$ cat config.mk
export PLATFORM = asap7
export DESIGN_NAME = signal_debouncer
export DESIGN_NICKNAME = d
export VERILOG_FILES = /design/src/rtl/debounce_pkg.sv /design/src/rtl/sync_chain.sv /design/src/rtl/signal_debouncer.sv
export SDC_FILE = /design/constraint.sdc
export NUM_CORES = 1
export LEC_CHECK = 0
export BUFFER_PORTS_ARGS = -buffer_cell BUFx2_ASAP7_75t_R
export CAP_MARGIN = 20
export CORE_ASPECT_RATIO = 1.1
export CORE_UTILIZATION = 41
export CORNER = TC
export CTS_CLUSTER_DIAMETER = 20
export CTS_CLUSTER_SIZE = 30
export DETAILED_ROUTE_END_ITERATION = 12
export SYNTH_ARGS = -nofsm -noshare
export SYNTH_HDL_FRONTEND = slang
export SYNTH_SLANG_ARGS = --single-unit
$ cat constraint.sdc
# times in ps, capacitances in fF
create_clock -name clk -period 340 [get_ports clk]
set_input_delay 17 -clock clk [delete_from_list [all_inputs] [get_ports clk]]
set_output_delay 17 -clock clk [all_outputs]
set_load 2 [all_outputs]
$ cat src/rtl/debounce_pkg.sv
// -----------------------------------------------------------------------------
// debounce_pkg
// Shared types and constants for signal_debouncer.
//   state_t            : debounce FSM states
//   DEF_STABLE_CYCLES  : default qualification window (synchronised samples)
//   DEF_SYNC_STAGES    : default synchroniser depth
//   GLITCH_MAX         : saturation value of the rejected-transition counter
//   glitch_sat_inc()   : saturating +1 used by the optional glitch counter
// -----------------------------------------------------------------------------
package debounce_pkg;

  typedef enum logic [1:0] {
    S_LOW,
    S_RISE_CHK,
    S_HIGH,
    S_FALL_CHK
  } state_t;

  localparam int unsigned DEF_STABLE_CYCLES = 16;
  localparam int unsigned DEF_SYNC_STAGES   = 2;
  localparam logic [7:0]  GLITCH_MAX        = 8'hFF;

  function automatic logic [7:0] glitch_sat_inc(input logic [7:0] value);
    return (value == GLITCH_MAX) ? value : value + 8'd1;
  endfunction

endpackage

$ cat src/rtl/sync_chain.sv
// -----------------------------------------------------------------------------
// sync_chain
// Reset-to-0 flop chain bringing an asynchronous level into the clk domain.
// Ports:
//   clk        : system clock, posedge
//   rst        : synchronous reset, active-high
//   signal_in  : raw asynchronous input
//   sync_q     : output of the last synchroniser stage
// -----------------------------------------------------------------------------
module sync_chain #(
  parameter int unsigned STAGES = 2
) (
  input  logic clk,
  input  logic rst,
  input  logic signal_in,
  output logic sync_q
);

  logic [STAGES-1:0] stage;

  // NOTE: sequential state is always written with non-blocking assignments so
  // every flop samples the pre-edge value of its neighbour.
  always_ff @(posedge clk) begin
    if (rst) begin
      stage <= '0;
    end else begin
      stage <= {stage[STAGES-2:0], signal_in};
    end
  end

  assign sync_q = stage[STAGES-1];

endmodule

$ cat src/rtl/signal_debouncer.sv
// -----------------------------------------------------------------------------
// signal_debouncer
// Synchronises a raw level, then accepts a level change only after
// STABLE_CYCLES consecutive identical synchronised samples. Produces a clean
// level plus single-cycle rise/fall strobes coincident with the level change.
// Latency: first edge sampling a new stable level = k; signal_out changes at
// edge k + SYNC_STAGES + STABLE_CYCLES - 1.
// Ports:
//   clk           : system clock, posedge
//   rst           : synchronous reset, active-high, highest priority
//   signal_in     : raw asynchronous input
//   signal_out    : debounced level (registered)
//   rise_pulse    : 1-cycle strobe on an accepted 0->1 change
//   fall_pulse    : 1-cycle strobe on an accepted 1->0 change
//   glitch_count  : saturating count of aborted qualifications
//                   (present only when DEBOUNCE_GLITCH_CNT_EN is defined)
// Build option: DEBOUNCE_GLITCH_CNT_EN
// -----------------------------------------------------------------------------
module signal_debouncer
  import debounce_pkg::*;
#(
  parameter int unsigned STABLE_CYCLES = DEF_STABLE_CYCLES,
  parameter int unsigned SYNC_STAGES   = DEF_SYNC_STAGES
) (
  input  logic       clk,
  input  logic       rst,
  input  logic       signal_in,
  output logic       signal_out,
  output logic       rise_pulse,
  output logic       fall_pulse
`ifdef DEBOUNCE_GLITCH_CNT_EN
  ,
  output logic [7:0] glitch_count
`endif
);

  localparam int unsigned CNT_W = $clog2(STABLE_CYCLES + 1);
  localparam logic [CNT_W-1:0] CNT_LAST = CNT_W'(STABLE_CYCLES - 1);
  localparam logic [CNT_W-1:0] CNT_ONE  = CNT_W'(1);

  if (STABLE_CYCLES < 2) begin : g_bad_stable
    $error("signal_debouncer: STABLE_CYCLES must be >= 2");
  end
  if (SYNC_STAGES < 2) begin : g_bad_sync
    $error("signal_debouncer: SYNC_STAGES must be >= 2");
  end

  logic             sync_q;
  state_t           state;
  logic [CNT_W-1:0] cnt;

  sync_chain #(
    .STAGES(SYNC_STAGES)
  ) u_sync (
    .clk      (clk),
    .rst      (rst),
    .signal_in(signal_in),
    .sync_q   (sync_q)
  );

  // Entering a CHK state already counts the first new sample (cnt=1), so the
  // accept fires on the STABLE_CYCLES-th consecutive sample. Any contrary
  // sample drops straight back with cnt cleared: no partial credit.
  always_ff @(posedge clk) begin
    if (rst) begin
      state        <= S_LOW;
      cnt          <= '0;
      signal_out   <= 1'b0;
      rise_pulse   <= 1'b0;
      fall_pulse   <= 1'b0;
`ifdef DEBOUNCE_GLITCH_CNT_EN
      glitch_count <= '0;
`endif
    end else begin
      rise_pulse <= 1'b0;
      fall_pulse <= 1'b0;
      unique case (state)
        S_LOW: begin
          if (sync_q) begin
            state <= S_RISE_CHK;
            cnt   <= CNT_ONE;
          end
        end
        S_RISE_CHK: begin
          if (!sync_q) begin
            state <= S_LOW;
            cnt   <= '0;
`ifdef DEBOUNCE_GLITCH_CNT_EN
            glitch_count <= glitch_sat_inc(glitch_count);
`endif
          end else if (cnt == CNT_LAST) begin
            state      <= S_HIGH;
            cnt        <= '0;
            signal_out <= 1'b1;
            rise_pulse <= 1'b1;
          end else begin
            cnt <= cnt + CNT_ONE;
          end
        end
        S_HIGH: begin
          if (!sync_q) begin
            state <= S_FALL_CHK;
            cnt   <= CNT_ONE;
          end
        end
        S_FALL_CHK: begin
          if (sync_q) begin
            state <= S_HIGH;
            cnt   <= '0;
`ifdef DEBOUNCE_GLITCH_CNT_EN
            glitch_count <= glitch_sat_inc(glitch_count);
`endif
          end else if (cnt == CNT_LAST) begin
            state      <= S_LOW;
            cnt        <= '0;
            signal_out <= 1'b0;
            fall_pulse <= 1'b1;
          end else begin
            cnt <= cnt + CNT_ONE;
          end
        end
        default: begin
          state <= S_LOW;
          cnt   <= '0;
        end
      endcase
    end
  end

endmodule

==> results of run 1 <==
how the worst max path moves through the flow:
| stage | start | to | cells after the start |
|---|---|---|---|
| 2_1_floorplan | state[1] | cnt[1] | 3 |
| 3_3_place_gp | state[1] | cnt[1] | 3 |
| 3_5_place_dp | state[1] | cnt[1] | 3 |
| 4_1_cts | cnt[1] | signal_out | 3 |
| 5_1_grt | cnt[1] | signal_out | 3 |
| 6_report | cnt[1] | signal_out | 3 |
synth_stat cells (3+ instances only):
cell type | number | area share, %
DFFHQNx1 | 12 | 43
INVx1 | 10 | 5.4
OA211x2 | 5 | 7.2
AND4x1 | 3 | 3.8
NOR2x1 | 3 | 3.2
OR3x1 | 3 | 3.2
OR4x1 | 3 | 3.8
OR5x1 | 3 | 4.3
worst max-delay path: cells and delay by family, from the launching register on:
family	cells	cell delay, ps
AO/OA/AOI/OAI	1	36
flip-flops	1	73
AND/OR/NAND/NOR	2	94
cell families after synthesis:
group	count (synthesis)
AOI/OAI and AO/OA	8
xor gates and xnor gates	2
buffers and inverters	12
DFF	12
and+or+nand+nor	26
cell type report:
cell class                 instances  area, sq um
fill                             123         9.59
multi-input combinational         36         3.97
sequential                        12         3.50
tap                               34        0.991
timing repair buffer               7        0.510
inverter                          10        0.437
clock buffer                       4        0.335
metal layers:
metal / track usage (%) / up-vias / routed length [microns]
M7: 0 / - / 0
M6: 0 / 0 / 0
M2: 8.56 / 306 / 49
M4: 1.95 / 7 / 8
M1: - / 230 / -
M5: 2.89 / 0 / 5
M3: 8.38 / 25 / 57
stage by stage:
stage / setup slack [ps] / util (%) / power (mW)
2_1_floorplan: 144 / - / 0.0479
3_3_place_gp: 139 / 47.9 / 0.0482
3_5_place_dp: 137 / 47.9 / 0.0482
4_1_cts: 134 / 50.4 / 0.0761
5_1_grt: 130 / 50.4 / 0.0784
6_report: 131 / 50.4 / 0.0755
report_power, final:
group	leakage [nW]	total [mW]	internal [mW]	switching [mW]
sequential	2.65	0.0430	0.0421	0.000859
combinational	4.86	0.00387	0.00177	0.00209
clock	0.341	0.0287	0.0144	0.0143
flip-flops by register name (all words and copies together), names as in the netlist:
register,cells
u_sync.stage,2
cnt,5
state,2
fall_pulse,1
signal_out,1
rise_pulse,1
placed cells by master, fill, tap and decap left out, types with 3 or more instances in the layout:
master / n
DFFHQNx1: 12
INVx1: 10
BUFx2: 10
OA211x2: 5
NOR2x1: 3
OR3x1: 3
OR4x1: 3
OR5x1: 3
AND4x1: 3
==> impl_results.md, run 1 <==
* PwrDens at about 7800 nW/um^2
* Synth unique cells at 21
* Cell Area, Placed at between 9 and 10 sq um
* DR WL/cell at 1.17 microns
* R2R Path Start: cnt[1]
* Final hold vios at 0
* Asr flop ratio synth at 0%
* Grt ovf at 0
* Min-delay src: signal_in
* # DRC at 0
* Worst slew pin tran at 67.7 ps
* Leakage at between 7 and 8 nW
* Area Overhead vs Synth at 19.7%
* DRT Pass-1 Iters at 2
* Port Buffers at 5
* CTS tree: done
* Vias in the first global route at 538
* Top_reg_cell synth: DFFHQNx1
* Synthesized Nets at 63
* Largest family of logic cells by synthesized area: simple AND/OR/NAND/NOR gates
* DIE HEIGHT at between 6 and 7 microns
* Placer Congestion at roughly 0.47
* Final ANT Viol Nets at 0
* Post-CTS Setup Repair Bufs at 0
* Final Non-Filler Cells at around 100
* HPWL after detailed placement at around 90 microns
* Syn Area/Cell at around 0.14 sq um
* H-tree depth at 1
* Diodes inserted at 0
* Seq/Total Area, Yosys at ~43%
* Largest net degree at the start of global routing at 10
* Req. time, crit path at about 380 ps
* Crit Path Class: flop to flop
* Compound-gate portion of the synthesized area at approximately 11%
* CP max stage delay at around 73 ps
* RSZ-0062 raised after global routing: no
* DP Cell Count at just under 100
* Cell Area, Synth at approximately 8 sq um
* Hold Path End: u_sync.stage[0]
* Final setup TNS at 0 ps
* Worst hold stages at 3
* Maximum clock insertion buffer count at 2
* Insertion delay to the later sink of the worst-skew pair at between 40 and 50 ps
* Slew Limit Fails at 0
* Design area at 9.74 sq um
* Period utilisation layout at roughly three fifths
* Rel. slew slack at 78.9%
* Post-route minimum period at ~210 ps
* Synth warnings at 1
* Starting Density at 42.1%
* GRT Util Overall at between 4 and 5%
* FF-to-FF End: signal_out
* First DRT Iteration DRCs at 3
* Nets at 73
* Status: complete, no violations
* Cts repair resizes at 0
* Clk root buf: BUFx2
* Worst VDD drop at roughly 0.0027 V
* Slowest cell on the critical path: DFFHQNx1
* Final setup viols at 0
* Via density per instance at about 5.5
* Routed WL at roughly 120 microns
* Fraction of layout instances using a drive strength above 1 at about a third
* Simple-gate portion of the synthesized area at about a third
* Worst Path Arrival at 245 ps
* Cells after synthesis at 60
* Synthesized-area fraction occupied by xor and xnor cells at 4.12%
* First-pass GRT wire length at around 210 microns
* Total core area at a little under 20 sq um
* CTS Sinks at 12
* Critical-path maximum fanout at 6
* Max Clock Skew at around 3.5 ps
* Worst Reg-to-Reg Cells at 3
* Die X at between 6 and 7 microns
* CTS Hold Bufs at 2
* Element type at the critical path start: flop
* Worst min path class: input pin to flop
* Row count at 17
* Yosys reg bits at 12
* Die area at around 42 sq um
* Worst-path cell chain: OR3x1 -> OR5x1 -> OA211x2
* CTS Buf Count at 3
* Maxcap violations at 0
* DR vias at between 500 and 600
* Type of destination of the critical path: flop
* Adder-cell share of the synthesized area at 0%
* Clock-pin slew on the worst setup and hold paths at ~24 ps
* Worst hold slack at 9.67 ps
* Max frequency at 4790 MHz
* I/O pin count at 6
* Worst reg-to-reg setup slack at approximately 130 ps
(Power assumes the default switching activity.)
==> run 2, diff against run 1 <==
clock period = 185 ps   (was 340 ps; I/O delays follow)
==> impl_results.md, run 2 (synthesis results as in run 1) <==
* Status: complete, but fails checks
* Failing checks: setup timing
* Worst slew pin tran at between 50 and 60 ps
* CTS Sinks at 12
* CP max stage delay at around 71 ps
* Largest registers: cnt x5, state x2, u_sync.stage x2
* Worst hold slack at just under 2 ps
* Period utilisation layout at 107%
* Diodes inserted at 0
* Routed WL at roughly 140 microns
* Slowest cell on the critical path: DFFHQNx1
* HPWL after detailed placement at approximately 94 microns
* Crit. Startpoint: cnt[0]
* Post-route minimum period at between 150 and 200 ps
* Critical Path Sink: signal_out
* M2 Usage GRT at roughly 8%
* Final hold vios at 0
* Element type at the critical path start: flop
* # DRC at 0
* Min-delay src: rst
* First DRT Iteration DRCs at 9
* Most frequent cells in the layout: DFFHQNx1 (12), BUFx2 (11), INVx1 (10), BUFx3 (10), OA211x2 (5)
* Starting Density at 42.1%
* Final setup TNS at -27.1 ps
* Commonest non-fill, non-tap cell in the layout: DFFHQNx1
* Leakage at between 10 and 15 nW
* Via density per instance at roughly 5.3
* DRT Pass-1 Iters at 2
* Worst Path Arrival at between 200 and 250 ps
* CP bufs+invs at 0
* M4 Track Usage GR at 1.95%
* RSZ-0062 raised after global routing: yes
* Insertion delay to the later sink of the worst-skew pair at 42 ps
* Sw Ratio at between 20 and 25%
* Cell Area, Placed at approximately 9.8 sq um
* Pre-CTS WS at -13.0 ps
* Row count at 17
* Fraction of layout instances using a drive strength above 1 at approximately 45%
* Max frequency at between 5000 and 6000 MHz
* Largest net degree at the start of global routing at 9
* Slew Limit Fails at 0
* Final ANT Viol Nets at 0
* Worst Reg-to-Reg Cells at 3
* Largest Register: cnt
* Sequential cell fraction of total power at between 50% and 60%
* DIE HEIGHT at 6.67 microns
* CP top delay family: simple AND/OR/NAND/NOR gates
* Critical-path maximum fanout at 6
* Area Overhead vs Synth at 32.8%
* Type of destination of the critical path: flop
* DR WL/cell at ~1.2 microns
* Part of the power in combinational logic at around 6.3%
* Nets at 84
* Design area at 10.8 sq um
* Maximum clock insertion buffer count at 2
* Req. time, crit path at 223 ps
* Worst reg-to-reg setup slack at -13 ps
* Worst setup margin at -12.8 ps
* First-pass GRT wire length at 230 microns
* GRT M3 Usage at around a tenth
* H-tree depth at 1
* Clock-pin slew on the worst setup and hold paths at 23 ps
* Die X at between 6 and 7 microns
* Final setup viols at 6
* DR vias at 603
* GRT Util Overall at about 4.7%
* Max reg flops at 5
* Crit Path Class: flop to flop
* Internal cell power at around 110 uW
* FF-to-FF End: signal_out
* GRT busiest layer: M3
* CTS Buf Count at 3
* Placer Congestion at around 0.49
* CP Depth at 3
* Clock share of power at 37.8%
* Total core area at 19.3 sq um
* Max Clock Skew at 2.41 ps
* Switching Power at ~32 uW
* Die area at ~42 sq um
* Maxcap violations at 0
* Clk root buf: BUFx2
* CTS tree: done
* I/O pin count at 6
* Worst VDD drop at 0.00280 V
* Vias in the first global route at just under 600
* Worst min path class: input pin to flop
* Port Buffers at 5
* R2R Path Start: cnt[0]
* Rel. slew slack at 83.6%
* Worst-path cell chain: OR3x1 -> OR5x1 -> OA211x2
* PwrDens at ~13,000 nW/um^2
* Fin util at 55.9%
* Grt ovf at 0
-- run 2: cell type report --
class / instances / area (sq um)
fillers: 103 / 8.53
multi-input cells: 36 / 4.08
flip-flops and latches: 12 / 3.50
repair buffers: 18 / 1.46
well taps: 34 / 0.991
inverters: 10 / 0.437
clock buffers: 4 / 0.335
-- run 2: worst min-delay path, cell delays in order --
cell and delay, ps:
BUFx2 13, BUFx2 25, AOI21x1 11
-- run 2: power by group through the flow --
stage               combinational [mW]  sequential, mW  clock, mW
floorplan                      0.00626          0.0817          0
global placement               0.00682          0.0819          0
detailed placement             0.00680          0.0819          0
CTS                            0.00792          0.0787     0.0537
global route                   0.00931          0.0787     0.0573
finish                         0.00887          0.0787     0.0531
-- run 2: worst min-delay path by stage --
stage          depth (start not counted)               to  slack [ps]
3_3_place_gp                           2  u_sync.stage[0]          32
3_5_place_dp                           2  u_sync.stage[0]          32
2_1_floorplan                          1  u_sync.stage[0]          15
5_1_grt                                3           cnt[2]           3
4_1_cts                                3  u_sync.stage[0]         0.2
6_report                               3           cnt[2]           2
-- run 2: metal layers --
layer	part of all wire (%)	wire length, microns
M5	3.7	5
M6	0	0
M3	53	71
M4	5.9	8
M7	0	0
M2	37	50
-- run 2: what timing repair did --
action / 4_1_cts / 5_1_grt
pin swaps: 11 / 6
hold buffers: 2 / 1
gates resized for setup: 2 / 0
endpoints found under the hold margin: 4 / 1
endpoints found under the setup margin: 7 / 9
setup buffers: 3 / 1
-- run 2: metrics by stage --
stage | cells | power (mW)
floorplan | 60 | 0.0880
global placement | 103 | 0.0887
detailed placement | 103 | 0.0887
CTS | 112 | 0.140
global route | 114 | 0.145
finish | 114 | 0.141
==> run 3, diff against run 2 <==
TNS_END_PERCENT = 50   (was not set)
==> impl_results.md, run 3 (synthesis results as in run 1) <==
* Maximum clock insertion buffer count at 2
* Largest registers: cnt x5, state x2, u_sync.stage x2
* Worst slew pin tran at 48.9 ps
* Multi-input logic area at around 4.0 sq um
* Largest Register: cnt
* DP Cell Count at between 100 and 150
* Rel. slew slack at 84.7%
* Final ANT Viol Nets at 0
* Grt ovf at 0
* Max Clock Skew at between 2 and 3 ps
* Leakage at 9.61 nW
* Area Overhead vs Synth at 30.5%
* DR WL/cell at 1.19 microns
* Most frequent cells in the layout: DFFHQNx1 (12), BUFx2 (11), INVx1 (9), BUFx3 (9), OA211x2 (5)
* Worst hold stages at 3
* Clk root buf: BUFx2
* R2R Path Start: cnt[0]
* Final hold vios at 0
* Switching Power at approximately 33 uW
* FF-to-FF End: state[1]
* Register area at 3.50 sq um
* Critical-path maximum fanout at 4
* Post-route minimum period at about 190 ps
* DIE HEIGHT at between 6 and 7 microns
* Maxcap violations at 0
* DRT Pass-1 Iters at 2
* CTS tree: done
* Vias in the first global route at 581
* RSZ-0062 raised after global routing: yes
* Port Buffers at 5
* Worst Path Arrival at around 220 ps
* Sequential cell fraction of total power at between 50% and 60%
* Final Non-Filler Cells at around 110
* Pre-CTS WS at -5.17 ps
* GRT Util Overall at under 10%
* Worst setup margin at -1.16 ps
* Worst Reg-to-Reg Cells at 3
* Slowest cell on the critical path: DFFHQNx1
* Largest net degree at the start of global routing at 9
* Sw Ratio at between 20% and 30%
* CP max stage delay at between 60 and 70 ps
* Total core area at 19.3 sq um
* # DRC at 0
* Fraction of layout instances using a drive strength above 1 at between 40% and 50%
* Internal cell power at 109 uW
* Nets at 83
* Insertion delay to the later sink of the worst-skew pair at 42 ps
* Clock-pin slew on the worst setup and hold paths at approximately 24 ps
* CP top delay family: simple AND/OR/NAND/NOR gates
* Diodes inserted at 0
* Total power at 142 uW
* Design area at between 10 and 15 sq um
* Die area at approximately 42 sq um
* Cell Area, Placed at ~10 sq um
* Via density per instance at about 5.6
* PwrDens at between 10,000 and 15,000 nW/um^2
* Starting Density at between 40% and 50%
* Worst-path cell chain: OR3x1 -> OR4x1 -> OA211x2
* Max frequency at approximately 5400 MHz
* H-tree depth at 1
* Post-CTS Setup Repair Bufs at 0
* Routed WL at around 140 microns
* Hold Path End: cnt[2]
* HPWL after detailed placement at about 100 microns
* Failing checks: setup timing
* DR vias at 636
* First DRT Iteration DRCs at 16
* Clock share of power at 37.7%
* Part of the power in combinational logic at roughly 6.9%
* Worst min path class: input pin to flop
* CTS Sinks at 12
* Element type at the critical path start: flop
* Type of destination of the critical path: flop
* Slew Limit Fails at 0
* Final setup TNS at -2.32 ps
* Max reg flops at 5
* Status: complete, but fails checks
* Req. time, crit path at about 220 ps
* Period utilisation layout at 101%
* CTS Buf Count at 3
* I/O pin count at 6
* Commonest non-fill, non-tap cell in the layout: DFFHQNx1
* Final setup viols at 3
* Worst reg-to-reg setup slack at -1 ps
* Row count at 17
* Min-delay src: rst
* Worst VDD drop at between 0.004 and 0.005 V
* Placer Congestion at 0.486
* Fillers at 110
* Crit Path Class: flop to flop
* Die X at 6.25 microns
* First-pass GRT wire length at 231 microns
* CP bufs+invs at 0
run 3: cell types whose count changed in the layout (fill, tap and decap cells not counted):
cell	change
INVx1	-1
AND3x4	-1
AND3x1	+1
INVx2	+1
BUFx3	-1
run 3: power by group through the flow:
stage	combinational (mW)	sequential, mW	clock (mW)
2_1_floorplan	0.00626	0.0817	0
3_3_place_gp	0.00852	0.0816	0
3_5_place_dp	0.00860	0.0817	0
4_1_cts	0.00938	0.0784	0.0535
6_report	0.00977	0.0784	0.0534
5_1_grt	0.0103	0.0785	0.0560
run 3: how the worst max path moves through the flow:
| stage | startpoint | cells past startpoint | to |
|---|---|---|---|
| finish | cnt[0] | 3 | state[1] |
| global route | cnt[1] | 3 | state[1] |
| CTS | cnt[1] | 3 | state[1] |
| detailed placement | state[1] | 3 | cnt[1] |
| global placement | cnt[1] | 3 | signal_out |
| floorplan | state[1] | 3 | cnt[1] |
run 3: worst reg2reg max path, delay by kind of cell, from the launching register on:
family / cells / stage delay, ps
flip-flops: 1 / 64
AND/OR/NAND/NOR: 2 / 82
AO/OA/AOI/OAI: 1 / 36
run 3: timing repair:
item	4_1_cts	5_1_grt
hold buffers	2	1
setup endpoints to repair	4	4
hold endpoints to repair	4	1
pin swaps	8	0
resized for setup	1	0
run 3: metrics by stage:
step / utilization, % / hold WS, ps
global route: 54.9 / 2.97
floorplan: - / 15.3
finish: 54.9 / 2.34
global placement: 52.0 / 32.1
detailed placement: 52.0 / 32.5
CTS: 54.5 / 1.05
run 3: final cells by class:
cell class,instances,area share (%)
inverter,10,4.26
timing repair buffer,17,12.9
clock buffer,4,3.16
multi-input combinational,36,37.4
sequential,12,33.0
tap,34,9.34
run 3: metal layers:
layer	up-vias	GRT usage, %	wire length (microns)
M1	250	-	-
M2	348	9.17	52
M3	30	9.33	70
M4	8	1.95	10
M5	0	2.46	3
M6	0	0	0
M7	-	0	0
